`src/rtl/elevator_controller.sv`:
```
// elevator_controller: SCAN-style floor scheduler for a 4-stop car (optional ESTOP_EN adds estop input)
module elevator_controller #(
    parameter int TRAVEL_CYCLES = 50000000,
    parameter int DOOR_CYCLES   = 100000000,
    parameter int CNT_W         = 27
) (
    input  logic       clk,
    input  logic       rst,
    input  logic [1:0] up_or_down,
    input  logic [1:0] actual_stage,
`ifdef ESTOP_EN
    input  logic       estop,
`endif
    output logic [1:0] current_floor,
    output logic       motor_up,
    output logic       motor_down,
    output logic       door_open,
    output logic [3:0] pending,
    output logic       busy
);
    typedef enum logic [1:0] {IDLE, MOVE_UP, MOVE_DOWN, DOOR_OPEN} state_t;

`ifndef ESTOP_EN
    logic estop;
    assign estop = 1'b0;
`endif

    state_t           state_q;
    logic [1:0]       floor_q, nf;
    logic [3:0]       pending_q, pending_d, set_v, clr_v;
    logic             last_dir_q, call_q, cap, reload, step, above, below, go_up, more;
    logic [CNT_W-1:0] travel_q, door_q;
    logic             unused_dir;

    assign unused_dir = up_or_down[1];

    function automatic logic [3:0] above_m(input logic [1:0] f);
        return 4'b1110 << f;
    endfunction

    function automatic logic [3:0] below_m(input logic [1:0] f);
        return (4'b0001 << f) - 4'd1;
    endfunction

    // Call edge capture, pending set/clear (clear wins) and scheduling terms
    always_comb begin
        cap       = up_or_down[0] & ~call_q;
        reload    = cap && state_q == DOOR_OPEN && actual_stage == floor_q;
        set_v     = (cap && !reload) ? 4'b0001 << actual_stage : 4'b0000;
        above     = |(pending_q & above_m(floor_q));
        below     = |(pending_q & below_m(floor_q));
        go_up     = above && (!below || last_dir_q);
        step      = !estop && (state_q == MOVE_UP || state_q == MOVE_DOWN) && travel_q == CNT_W'(TRAVEL_CYCLES - 1);
        nf        = state_q == MOVE_UP ? floor_q + 2'd1 : floor_q - 2'd1;
        more      = |(pending_q & (state_q == MOVE_UP ? above_m(nf) : below_m(nf)));
        clr_v     = (!estop && state_q == IDLE && pending_q[floor_q]) ? 4'b0001 << floor_q :
                    (step && pending_q[nf]) ? 4'b0001 << nf : 4'b0000;
        pending_d = (pending_q | set_v) & ~clr_v;
    end

    // Scheduling FSM; estop freezes state, floor and timers but not call capture
    always_ff @(posedge clk) begin
        if (rst) begin
            state_q    <= IDLE;
            floor_q    <= 2'd0;
            pending_q  <= 4'd0;
            last_dir_q <= 1'b1;
            travel_q   <= '0;
            door_q     <= '0;
            call_q     <= 1'b0;
        end else begin
            call_q    <= up_or_down[0];
            pending_q <= pending_d;
            if (reload) door_q <= '0;
            else if (!estop) begin
                case (state_q)
                    IDLE:
                        if (pending_q[floor_q]) begin
                            state_q <= DOOR_OPEN;
                            door_q  <= '0;
                        end else if (above || below) begin
                            state_q    <= go_up ? MOVE_UP : MOVE_DOWN;
                            last_dir_q <= go_up;
                            travel_q   <= '0;
                        end
                    MOVE_UP, MOVE_DOWN:
                        if (step) begin
                            floor_q  <= nf;
                            travel_q <= '0;
                            door_q   <= '0;
                            state_q  <= pending_q[nf] ? DOOR_OPEN : more ? state_q : IDLE;
                        end else travel_q <= travel_q + CNT_W'(1);
                    default:
                        if (door_q == CNT_W'(DOOR_CYCLES - 1)) state_q <= IDLE;
                        else door_q <= door_q + CNT_W'(1);
                endcase
            end
        end
    end

    assign current_floor = floor_q;
    assign motor_up      = state_q == MOVE_UP && !estop;
    assign motor_down    = state_q == MOVE_DOWN && !estop;
    assign door_open     = state_q == DOOR_OPEN;
    assign pending       = pending_q;
    assign busy          = state_q != IDLE;

    a_no_wrap: assert property (@(posedge clk) disable iff (rst)
        !(state_q == MOVE_UP && floor_q == 2'd3) && !(state_q == MOVE_DOWN && floor_q == 2'd0));
endmodule
```
`config.mk`:
```
export PLATFORM = ihp-sg13g2
export DESIGN_NAME = elevator_controller
export DESIGN_NICKNAME = d
export VERILOG_FILES = /design/src/rtl/elevator_controller.sv
export SDC_FILE = /design/constraint.sdc
export NUM_CORES = 1
export LEC_CHECK = 0
export BUFFER_PORTS_ARGS = -buffer_cell sg13g2_buf_2
export CAP_MARGIN = 25
export CORE_ASPECT_RATIO = 0.75
export CORE_UTILIZATION = 61
export DETAILED_ROUTE_END_ITERATION = 7
export MAX_ROUTING_LAYER = Metal4
export PLACE_DENSITY = 0.8
export SLEW_MARGIN = 5
export SYNTH_ARGS = -nofsm -noshare
export SYNTH_HDL_FRONTEND = slang
export SYNTH_SLANG_ARGS = --single-unit
```
`constraint.sdc`:
```
create_clock -name clk -period 1.9 [get_ports clk]
set_clock_uncertainty 0.05 [all_clocks]
set_input_delay 0 -clock clk [delete_from_list [all_inputs] [get_ports clk]]
set_output_delay 0 -clock clk [all_outputs]
set_load 0.005 [all_outputs]
```
==> flow_metrics.py, run 1 <==
metrics = {
    "grt": {
        "antenna_found_initial": 0,
        "number_of_global_route_vias_before_repair": 3245,
        "grt_usage": 0.111,
        "grt_overflow": 0,
        "grt_first_pass_wirelength_um": 18800,
        "largest_net_degree_at_the_start_of_global_routing": 17,
    },
    "sta": {
        "whs_ps": 155,
        "slew-limit-headroom": 0.863,
        "report.final.setup_viol": 0,
        "layout_min_cycle_time_ps": 1790,
        "final_max_slew_viol_count": 0,
        "portion_of_the_clock_cycle_consumed_by_the_worst_path_in_the_final_layout": 0.942,
        "fmaxAchievable_mhz": 558,
        "finalWorstSetupSlack_ps": 109,
        "max_slew.worst_pin.slew_ps": 343,
        "hold_violations": 0,
        "fanout_violations": 1,
    },
    "drt": {
        "detail_route.first_pass.iterations": 4,
        "routed-via-count": 3341,
        "detail_route.drc_violations": 0,
        "wl_per_cell_um": 21.0,
        "first_iter_violations": 208,
        "postRouteAntennaNets": 0,
        "drt-vias-per-instance": 6.01,
        "wirelength_routed_um": 11700,
    },
    "placement": {
        "place.port_buffers": 14,
        "hpwl_um": 8660,
        "gp_congestion": 0.627,
        "pre_cts_slack_ps": 0.957,
    },
    "die": {
        "dieHeight_um": 128,
        "initial_core_util": 0.626,
        "floorplan.io_pins": 16,
        "design.die.area_um2": 20200,
        "floorplan.rows": 24,
        "tap-cell-count": 0,
        "die_w_um": 159,
        "design.core.area_um2": 11100,
    },
    "logic_synthesis": {
        "post_synth_main_area_contributors": "dfrbpq_1 45%, nor2_1 8.1%, xor2_1 5.6%",
        "synth.avg_cell_area_um2": 15.4,
        "synth_commonest_cells": "78 x nor2_1, 64 x dfrbpq_1, 28 x nand2_1",
        "synth_seq_cells": 64,
        "yosys.area.top_type": "dfrbpq_1",
        "synth_top_area_share": 0.449,
        "post_synth_inst_count": 453,
        "synth_warnings": 1,
        "synth_cell_types": 34,
        "synth_area_um2": 6980,
        "synthFlopType": "dfrbpq_1",
        "yosysSeqAreaShare": 0.449,
        "yosysMostFrequentCell": "nor2_1",
    },
    "finish": {
        "area.growth.synth_to_final_pct": 14.9,
        "final_core_density": 0.719,
        "post_route_cells_drive_above_1_share": 0.0773,
        "filler_cell_count_in_the_final_layout": 535,
        "diodes": 0,
        "finalNetCount": 564,
    },
    "power_and_ir_drop": {
        "cellPowerDensity_nw_per_um2": 445,
        "p_leak_nw": 229,
        "worst_ir_drop_vdd_v": 0.00410,
        "finalPower_mw": 3.57,
    },
    "worst_hold_path": {
        "timing.hold.worst.class": "primary input to flop",
    },
    "worst_setup_path": {
        "timing.critical_path.to_type": "flop",
        "cp_cell_sequence": "nand4_1, buf_1, or4_1, nor3_1, nand3_1, a21o_1, a21oi_1, nor2_1",
        "arrival_ps": 1950,
        "path_buf_inv": 1,
        "critical_path_required_ps": 2060,
        "setup.worst_path.start_class": "flop",
        "peak_per_stage_delay_on_the_critical_path_ps": 300,
        "crit_slowest_cell": "nor3_1",
        "timing.critical_path.fanout_max": 5,
        "setup.worst_path.class": "flop to flop",
        "timing.critical_path.max_delay_family": "simple AND/OR/NAND/NOR gates",
    },
    "clocking": {
        "worstSkewPairLatency_ps": 330,
        "numCtsBuffers": 17,
        "ctsHtreeMaxLevel": 4,
        "cts_tree": "built",
        "cts_sinks": 64,
        "clockRootBuffer": "buf_4",
        "clk_path_buf_depth": 2,
        "cts.clk_slew.worst_paths_ps": 30,
    },
    "status": {
        "status": "finished with violations",
        "violated_checks": "max-fanout violations",
    },
    "flow_run": {
        "max-cap-violations": 0,
    },
}
## cell usage in the layout (no fill, tap or decap), types with 3 or more instances in the layout
master / n
a21o_1: 3
a21oi_1: 24
a221oi_1: 4
a22oi_1: 4
and2_1: 9
and3_1: 4
and4_1: 6
buf_1: 27
buf_2: 18
buf_8: 16
dfrbpq_1: 64
dlygate4sd3_1: 6
inv_1: 22
mux4_1: 3
nand2_1: 28
nand2b_1: 6
nand3_1: 27
nand4_1: 17
nor2_1: 78
nor2b_1: 7
nor3_1: 20
nor4_1: 11
nor4_2: 4
o21ai_1: 22
tiehi: 64
xnor2_1: 22
xor2_1: 27
## power breakdown
group | internal (mW) | switching [mW] | total [mW]
Combinational | 0.223 | 0.427 | 0.649
Clock | 0.633 | 0.375 | 1.01
Sequential | 1.87 | 0.0335 | 1.91
## what timing repair did
item / 4_1_cts / 5_1_grt
gates cloned: 0 / 0
endpoints found under the setup margin: 2 / 24
resized for setup: 0 / 3
hold endpoints to repair: 14 / 0
setup buffers: 1 / 4
hold buffers: 6 / 0
pin swaps: 1 / 2
## registers in the layout (all words and copies together) (netlist names)
register	count
last_dir_q	1
current_floor	2
pending	4
door_q	27
call_q	1
travel_q	27
state_q	2
## kinds of logic (layout without fill, tap and decap cells)
| kind of cell | count (synthesis) | count (layout) | share of synthesized area |
|---|---|---|---|
| other cells | 1 | 64 | 0.00104 |
| xor+xnor | 49 | 49 | 0.102 |
| compound gates | 57 | 57 | 0.0798 |
| buf+inv | 53 | 93 | 0.0613 |
| simple gates | 225 | 225 | 0.288 |
| mux | 4 | 4 | 0.0190 |
| flops | 64 | 64 | 0.449 |
## worst paths after layout
| kind | cells after the start | end | slack [ps] | startpoint |
|---|---|---|---|---|
| max reg2reg | 8 | travel_q[22] | 110 | travel_q[0] |
| min | 3 | call_q | 160 | up_or_down[0] |
| max | 8 | travel_q[22] | 110 | travel_q[0] |
| min reg2reg | 2 | travel_q[25] | 260 | travel_q[25] |
## per-stage QoR
stage / area (um^2) / TNS (ps) / instances
2_1_floorplan: 7440 / 0 / 516
3_3_place_gp: 7470 / 0 / 528
3_5_place_dp: 7470 / 0 / 528
4_1_cts: 7980 / 0 / 552
5_1_grt: 8020 / -0.0848 / 556
6_report: 8020 / 0 / 556
## worst register-to-register path, stage by stage, from the launching register on
cell and delay, ps:
dfrbpq_1 220, nand4_1 170, buf_1 170, or4_1 290
nor3_1 300, nand3_1 190, a21o_1 150, a21oi_1 80
nor2_1 40
## per-layer routing
| metal | wire [um] | GRT usage | share of wire |
|---|---|---|---|
| Metal2 | 5810 | 0.203 | 0.50 |
| Metal3 | 5390 | 0.125 | 0.46 |
| Metal4 | 495 | 0.000935 | 0.042 |
| Metal5 | 0 | - | 0 |
## final cells by class
class | count | area, um^2 | area share
Tie cell | 64 | 464 | 0.0579
Timing Repair Buffer | 52 | 472 | 0.0588
Multi-Input combinational cell | 335 | 3420 | 0.427
Clock buffer | 17 | 392 | 0.0489
Sequential cell | 64 | 3140 | 0.391
Inverter | 24 | 134 | 0.0167
Power figures use the tool's default switching activity.
==> inputs of run 2 (changes only) <==
--- a/config.mk
+++ b/config.mk
@@ -8,10 +8,11 @@
 export BUFFER_PORTS_ARGS = -buffer_cell sg13g2_buf_2
 export CAP_MARGIN = 25
 export CORE_ASPECT_RATIO = 0.75
-export CORE_UTILIZATION = 61
+export CORE_UTILIZATION = 40
 export DETAILED_ROUTE_END_ITERATION = 7
 export MAX_ROUTING_LAYER = Metal4
-export PLACE_DENSITY = 0.8
+export PLACE_DENSITY = 0.56
+export SETUP_SLACK_MARGIN = 0.2
 export SLEW_MARGIN = 5
 export SYNTH_ARGS = -nofsm -noshare
 export SYNTH_HDL_FRONTEND = slang
==> run 2 against run 1 <==
The flow still finishes with violations (max-fanout violations). Register-to-register slack gained 120 ps. Flip-flop and latch count is the same. Die area grew 38%. Core utilization shrank 20 points. Non-clock buffer count grew 16. Count of clock-buffer cells in the layout is the same. Wire length shrank 1.7%.
==> flow_metrics.py, run 2 (synthesized netlist as in run 1, its figures left out) <==
metrics = {
    "status": {
        "status": "finished with violations",
        "violated_checks": "max-fanout violations",
    },
    "sta": {
        "layout_min_cycle_time_ps": 1670,
        "portion_of_the_clock_cycle_consumed_by_the_worst_path_in_the_final_layout": 0.882,
        "max_slew.worst_pin.slew_ps": 281,
        "report.final.setup_viol": 0,
        "slew-limit-headroom": 0.888,
        "finalSetupTns_ps": 0,
        "rsz0062_at_grt": "true",
        "final_max_slew_viol_count": 0,
        "fmaxAchievable_mhz": 597,
        "hold_violations": 0,
        "fanout_violations": 1,
    },
    "power_and_ir_drop": {
        "internal-power_mw": 3.46,
        "net-switching-power_mw": 0.943,
        "clkPwrFrac": 0.394,
        "share_seq_of_total_power": 0.433,
        "power.switching_fraction": 0.214,
        "p_leak_nw": 546,
        "worst_ir_drop_vdd_v": 0.00519,
        "share_comb_of_total_power": 0.173,
        "cellPowerDensity_nw_per_um2": 512,
    },
    "die": {
        "design.die.area_um2": 28000,
        "dieHeight_um": 149,
        "initial_core_util": 0.419,
        "die_w_um": 188,
        "floorplan.io_pins": 16,
        "floorplan.rows": 29,
        "design.core.area_um2": 16700,
        "tap-cell-count": 0,
    },
    "worst_setup_path": {
        "setup.worst_path.class": "flop to flop",
        "crit_slowest_cell": "nand4_1",
        "cp_cell_sequence": "nand4_1, buf_2, nor4_2, nand4_1, a221oi_1, buf_4, buf_8, nand4_1, xor2_1, nor2_1",
        "critical_path_required_ps": 2020,
        "arrival_ps": 1800,
        "timing.critical_path.fanout_max": 8,
        "dominant_cell_type_by_count_on_the_critical_path": "nand4_1",
        "setup.worst_path.start_class": "flop",
        "peak_per_stage_delay_on_the_critical_path_ps": 200,
        "timing.critical_path.to_type": "flop",
    },
    "drt": {
        "first_iter_violations": 185,
        "detail_route.first_pass.iterations": 4,
        "wl_per_cell_um": 20.1,
        "postRouteAntennaNets": 0,
        "routed-via-count": 3196,
        "drt-vias-per-instance": 5.59,
        "detail_route.drc_violations": 0,
        "wirelength_routed_um": 11500,
    },
    "finish": {
        "diodes": 0,
        "final_cell_count_no_fill": 572,
        "post_route_cells_drive_above_1_share": 0.110,
        "finalNetCount": 580,
        "mostFrequentLayoutCell": "nor2_1",
        "mostFrequentLayoutCells": "78 x nor2_1, 64 x tiehi, 56 x dfrbpq_1",
        "filler_cell_count_in_the_final_layout": 977,
        "area.growth.synth_to_final_pct": 23.2,
    },
    "grt": {
        "grt_overflow": 0,
        "largest_net_degree_at_the_start_of_global_routing": 17,
        "grt_usage": 0.0820,
        "antenna_found_initial": 0,
        "number_of_global_route_vias_before_repair": 3249,
        "grt_first_pass_wirelength_um": 19000,
    },
    "placement": {
        "place_inst": 532,
        "gp_congestion": 0.588,
        "hpwl_um": 8340,
        "place.port_buffers": 14,
    },
    "flow_run": {
        "max-cap-violations": 0,
    },
    "clocking": {
        "cts_sinks": 64,
        "cts.clk_slew.worst_paths_ps": 30,
        "worstSkewPairLatency_ps": 300,
        "clockRootBuffer": "buf_8",
        "clk_path_buf_depth": 2,
        "numCtsBuffers": 17,
        "ctsHtreeMaxLevel": 4,
        "cts_tree": "built",
    },
    "worst_hold_path": {
        "timing.hold.worst.class": "flop to flop",
    },
}
run 2: power by group through the flow:
stage               Sequential, mW  Combinational [mW]  Clock, mW
finish                        1.91               0.761       1.74
global route                  1.91               0.850       1.83
CTS                           1.91               0.673       1.77
detailed placement            1.92               0.626          0
global placement              1.92               0.618          0
floorplan                     1.90               0.542          0
run 2: what timing repair did:
action                                 CTS  global route
hold buffers                             5             0
endpoints found under the hold margin    6             0
setup buffers                            7            11
resized for setup                        5            23
cloned                                   0             0
pin swaps                                6            14
setup endpoints to repair               32            46
run 2: metrics by stage:
step / area [um^2] / hold WS (ps) / util / power [mW] / setup slack, ps
6_report: 8600 / 240 / 0.516 / 4.41 / 225
5_1_grt: 8600 / 270 / 0.516 / 4.59 / 120
4_1_cts: 8410 / 244 / 0.504 / 4.35 / 187
3_5_place_dp: 7510 / 89.6 / 0.450 / 2.55 / 114
3_3_place_gp: 7510 / 85.3 / 0.450 / 2.54 / 117
2_1_floorplan: 7440 / 40.1 / - / 2.45 / 355
run 2: cell type report:
class / count / area [um^2] / area share
inverters: 24 / 138 / 0.0160
multi-input cells: 335 / 3450 / 0.401
clock buffers: 17 / 749 / 0.0871
tie cells: 64 / 464 / 0.0540
repair buffers: 68 / 648 / 0.0753
flip-flops and latches: 64 / 3150 / 0.366
run 2: worst paths after layout:
path | start | endpoint | slack (ps) | cells after the start
hold / removal | travel_q[17] | travel_q[17] | 240 | 2
setup / recovery | travel_q[23] | door_q[10] | 230 | 10
setup reg to reg | travel_q[23] | door_q[10] | 230 | 10
hold reg to reg | travel_q[17] | travel_q[17] | 240 | 2
run 2: critical path, delay by kind of cell, from the launching register on:
family / cells / cell delay [ps]
flip-flops: 1 / 190
AND/OR/NAND/NOR: 5 / 610
XOR/XNOR: 1 / 130
AO/OA/AOI/OAI: 1 / 200
buffers and inverters: 3 / 360
run 2: metal layers:
layer,wire length (um),part of all wire,vias up,global-route usage
Metal5,0,0,-,-
Metal4,134,0.012,0,0
Metal3,5460,0.47,33,0.0979
Metal2,5910,0.51,1389,0.143
Metal1,-,-,1774,-
==> inputs of run 3 (changes only) <==
--- a/config.mk
+++ b/config.mk
@@ -5,13 +5,13 @@
 export SDC_FILE = /design/constraint.sdc
 export NUM_CORES = 1
 export LEC_CHECK = 0
-export BUFFER_PORTS_ARGS = -buffer_cell sg13g2_buf_2
 export CAP_MARGIN = 25
 export CORE_ASPECT_RATIO = 0.75
 export CORE_UTILIZATION = 40
 export DETAILED_ROUTE_END_ITERATION = 7
+export DONT_BUFFER_PORTS = 1
 export MAX_ROUTING_LAYER = Metal4
-export PLACE_DENSITY = 0.56
+export PLACE_DENSITY = 0.55
 export SETUP_SLACK_MARGIN = 0.2
 export SLEW_MARGIN = 5
 export SYNTH_ARGS = -nofsm -noshare
==> constraint.sdc (replaced) <==
create_clock -name clk -period 1.7 [get_ports clk]
set_clock_uncertainty 0.05 [all_clocks]
set_input_delay 0 -clock clk [delete_from_list [all_inputs] [get_ports clk]]
set_output_delay 0 -clock clk [all_outputs]
set_load 0.005 [all_outputs]
==> run 3 against run 2 <==
The run still ends with max-fanout violations unresolved. Die area stayed put. Clock power is 19% higher. Core utilization is 3.5 points higher. Worst setup slack worse by 190 ps. Fmax is 0.84% higher. Combinational power is 24% higher. Power is 17% higher. Critical path depth is 7 higher. Design area is 6.9% higher. Sequential share of layout area is 2.3 points lower. Via count is 7.7% higher. Largest power group unchanged.
==> flow_metrics.py, run 3 (synthesized netlist as in run 1, its figures left out) <==
metrics = {
    "die": {
        "die_w_um": 188,
        "initial_core_util": 0.419,
        "design.core.area_um2": 16700,
        "floorplan.rows": 29,
        "floorplan.io_pins": 16,
        "tap-cell-count": 0,
        "design.die.area_um2": 28000,
        "dieHeight_um": 149,
    },
    "grt": {
        "antenna_found_initial": 0,
        "grt_overflow": 0,
        "largest_net_degree_at_the_start_of_global_routing": 19,
        "number_of_global_route_vias_before_repair": 3520,
        "grt_usage": 0.0870,
        "grt_first_pass_wirelength_um": 20100,
    },
    "power_and_ir_drop": {
        "p_leak_nw": 524,
        "finalPower_mw": 5.15,
        "worst_ir_drop_vdd_v": 0.0275,
        "cellPowerDensity_nw_per_um2": 560,
    },
    "clocking": {
        "clk_path_buf_depth": 2,
        "numCtsBuffers": 17,
        "cts_sinks": 64,
        "worstSkewPairLatency_ps": 300,
        "clockRootBuffer": "buf_8",
        "ctsHtreeMaxLevel": 4,
        "cts.clk_slew.worst_paths_ps": 30,
        "cts_tree": "built",
    },
    "drt": {
        "first_iter_violations": 178,
        "detail_route.drc_violations": 0,
        "wirelength_routed_um": 12400,
        "detail_route.first_pass.iterations": 4,
        "drt-vias-per-instance": 5.54,
        "routed-via-count": 3442,
        "wl_per_cell_um": 20.0,
        "detail_route.wirelength.metal2_um": 6310,
        "postRouteAntennaNets": 0,
        "metal3_length_um": 5750,
        "routed-wl-metal4_um": 381,
    },
    "finish": {
        "post_route_cells_drive_above_1_share": 0.148,
        "final_area_um2": 9190,
        "filler_cell_count_in_the_final_layout": 900,
        "diodes": 0,
        "mostFrequentLayoutCell": "buf_1",
        "register_area_um2": 3150,
        "area.growth.synth_to_final_pct": 31.7,
        "mostFrequentLayoutCells": "79 x buf_1, 69 x nor2_1, 64 x tiehi",
        "finalNetCount": 614,
        "multi_input_area_um2": 3600,
    },
    "worst_setup_path": {
        "timing.critical_path.to_type": "flop",
        "setup.worst_path.start_class": "flop",
        "arrival_ps": 1780,
        "setup.worst_path.class": "flop to flop",
        "timing.critical_path.fanout_max": 2,
        "critical_path_required_ps": 1820,
    },
    "sta": {
        "finalWorstSetupSlack_ps": 39.0,
        "portion_of_the_clock_cycle_consumed_by_the_worst_path_in_the_final_layout": 0.977,
        "layout_min_cycle_time_ps": 1660,
        "finalSetupTns_ps": 0,
        "fanout_violations": 2,
        "report.final.setup_viol": 0,
        "whs_ps": 5.69,
        "slew-limit-headroom": 0.876,
        "fmaxAchievable_mhz": 602,
        "final_max_slew_viol_count": 0,
        "hold_violations": 0,
        "max_slew.worst_pin.slew_ps": 312,
        "rsz0062_at_grt": "true",
    },
    "worst_hold_path": {
        "timing.hold.worst.class": "primary input to flop",
    },
    "placement": {
        "place.port_buffers": 0,
        "gp_congestion": 0.616,
        "hpwl_um": 8690,
        "place_area_um2": 7620,
        "pre_cts_slack_ps": -1.27,
    },
    "status": {
        "violated_checks": "max-fanout violations",
        "status": "finished with violations",
    },
    "flow_run": {
        "max-cap-violations": 0,
    },
}
-- run 3: changes by cell type in the layout (fill, tap and decap cells not counted), sizes merged --
cell,delta
buf,+42
dlygate4sd3,+7
-- run 3: power by group --
part	internal, mW	switching (mW)
clock	1.50	0.566
combinational	0.410	0.532
sequential	2.10	0.0331
-- run 3: what timing repair did --
action / CTS / global route
endpoints found under the hold margin: 22 / 24
gates resized for setup: 18 / 42
pin swaps: 11 / 22
endpoints found under the setup margin: 52 / 58
cloned: 0 / 0
setup buffers: 18 / 15
hold buffers: 11 / 1
-- run 3: stage by stage --
stage,utilization,cells
after floorplan,-,516
after global placement,0.457,544
after detailed placement,0.457,544
after CTS,0.532,605
after global routing,0.551,621
final,0.551,621
-- run 3: worst max-delay path, cell delays in order, from the launching register on --
cell and delay (ps):
dfrbpq_2 180, nand4_1 120, buf_2 110, buf_1 70, buf_1 60, buf_1 60
buf_1 70, buf_1 70, buf_1 70, buf_1 70, buf_1 70, buf_1 60
buf_2 70, inv_2 20, nand3_1 120, nor3_2 130, xnor2_1 110, nor2_1 40
-- run 3: metal layers --
metal,track usage,share of wire
Metal5,-,0
Metal4,0.00148,0.031
Metal3,0.105,0.46
Metal2,0.148,0.51
-- run 3: final cells by class --
cell class,instances,area share
Multi-Input combinational cell,335,0.391
Inverter,24,0.0152
Timing Repair Buffer,102,0.107
Sequential cell,64,0.343
Tie cell,64,0.0505
Clock buffer,32,0.0934
-- run 3: worst paths after layout --
| path | start | endpoint | slack (ps) | depth (start not counted) |
|---|---|---|---|---|
| setup / recovery | travel_q[23] | travel_q[26] | 40 | 17 |
| hold reg to reg | travel_q[25] | travel_q[25] | 250 | 2 |
| setup reg to reg | travel_q[23] | travel_q[26] | 40 | 17 |
| hold / removal | rst | travel_q[4] | 6 | 4 |
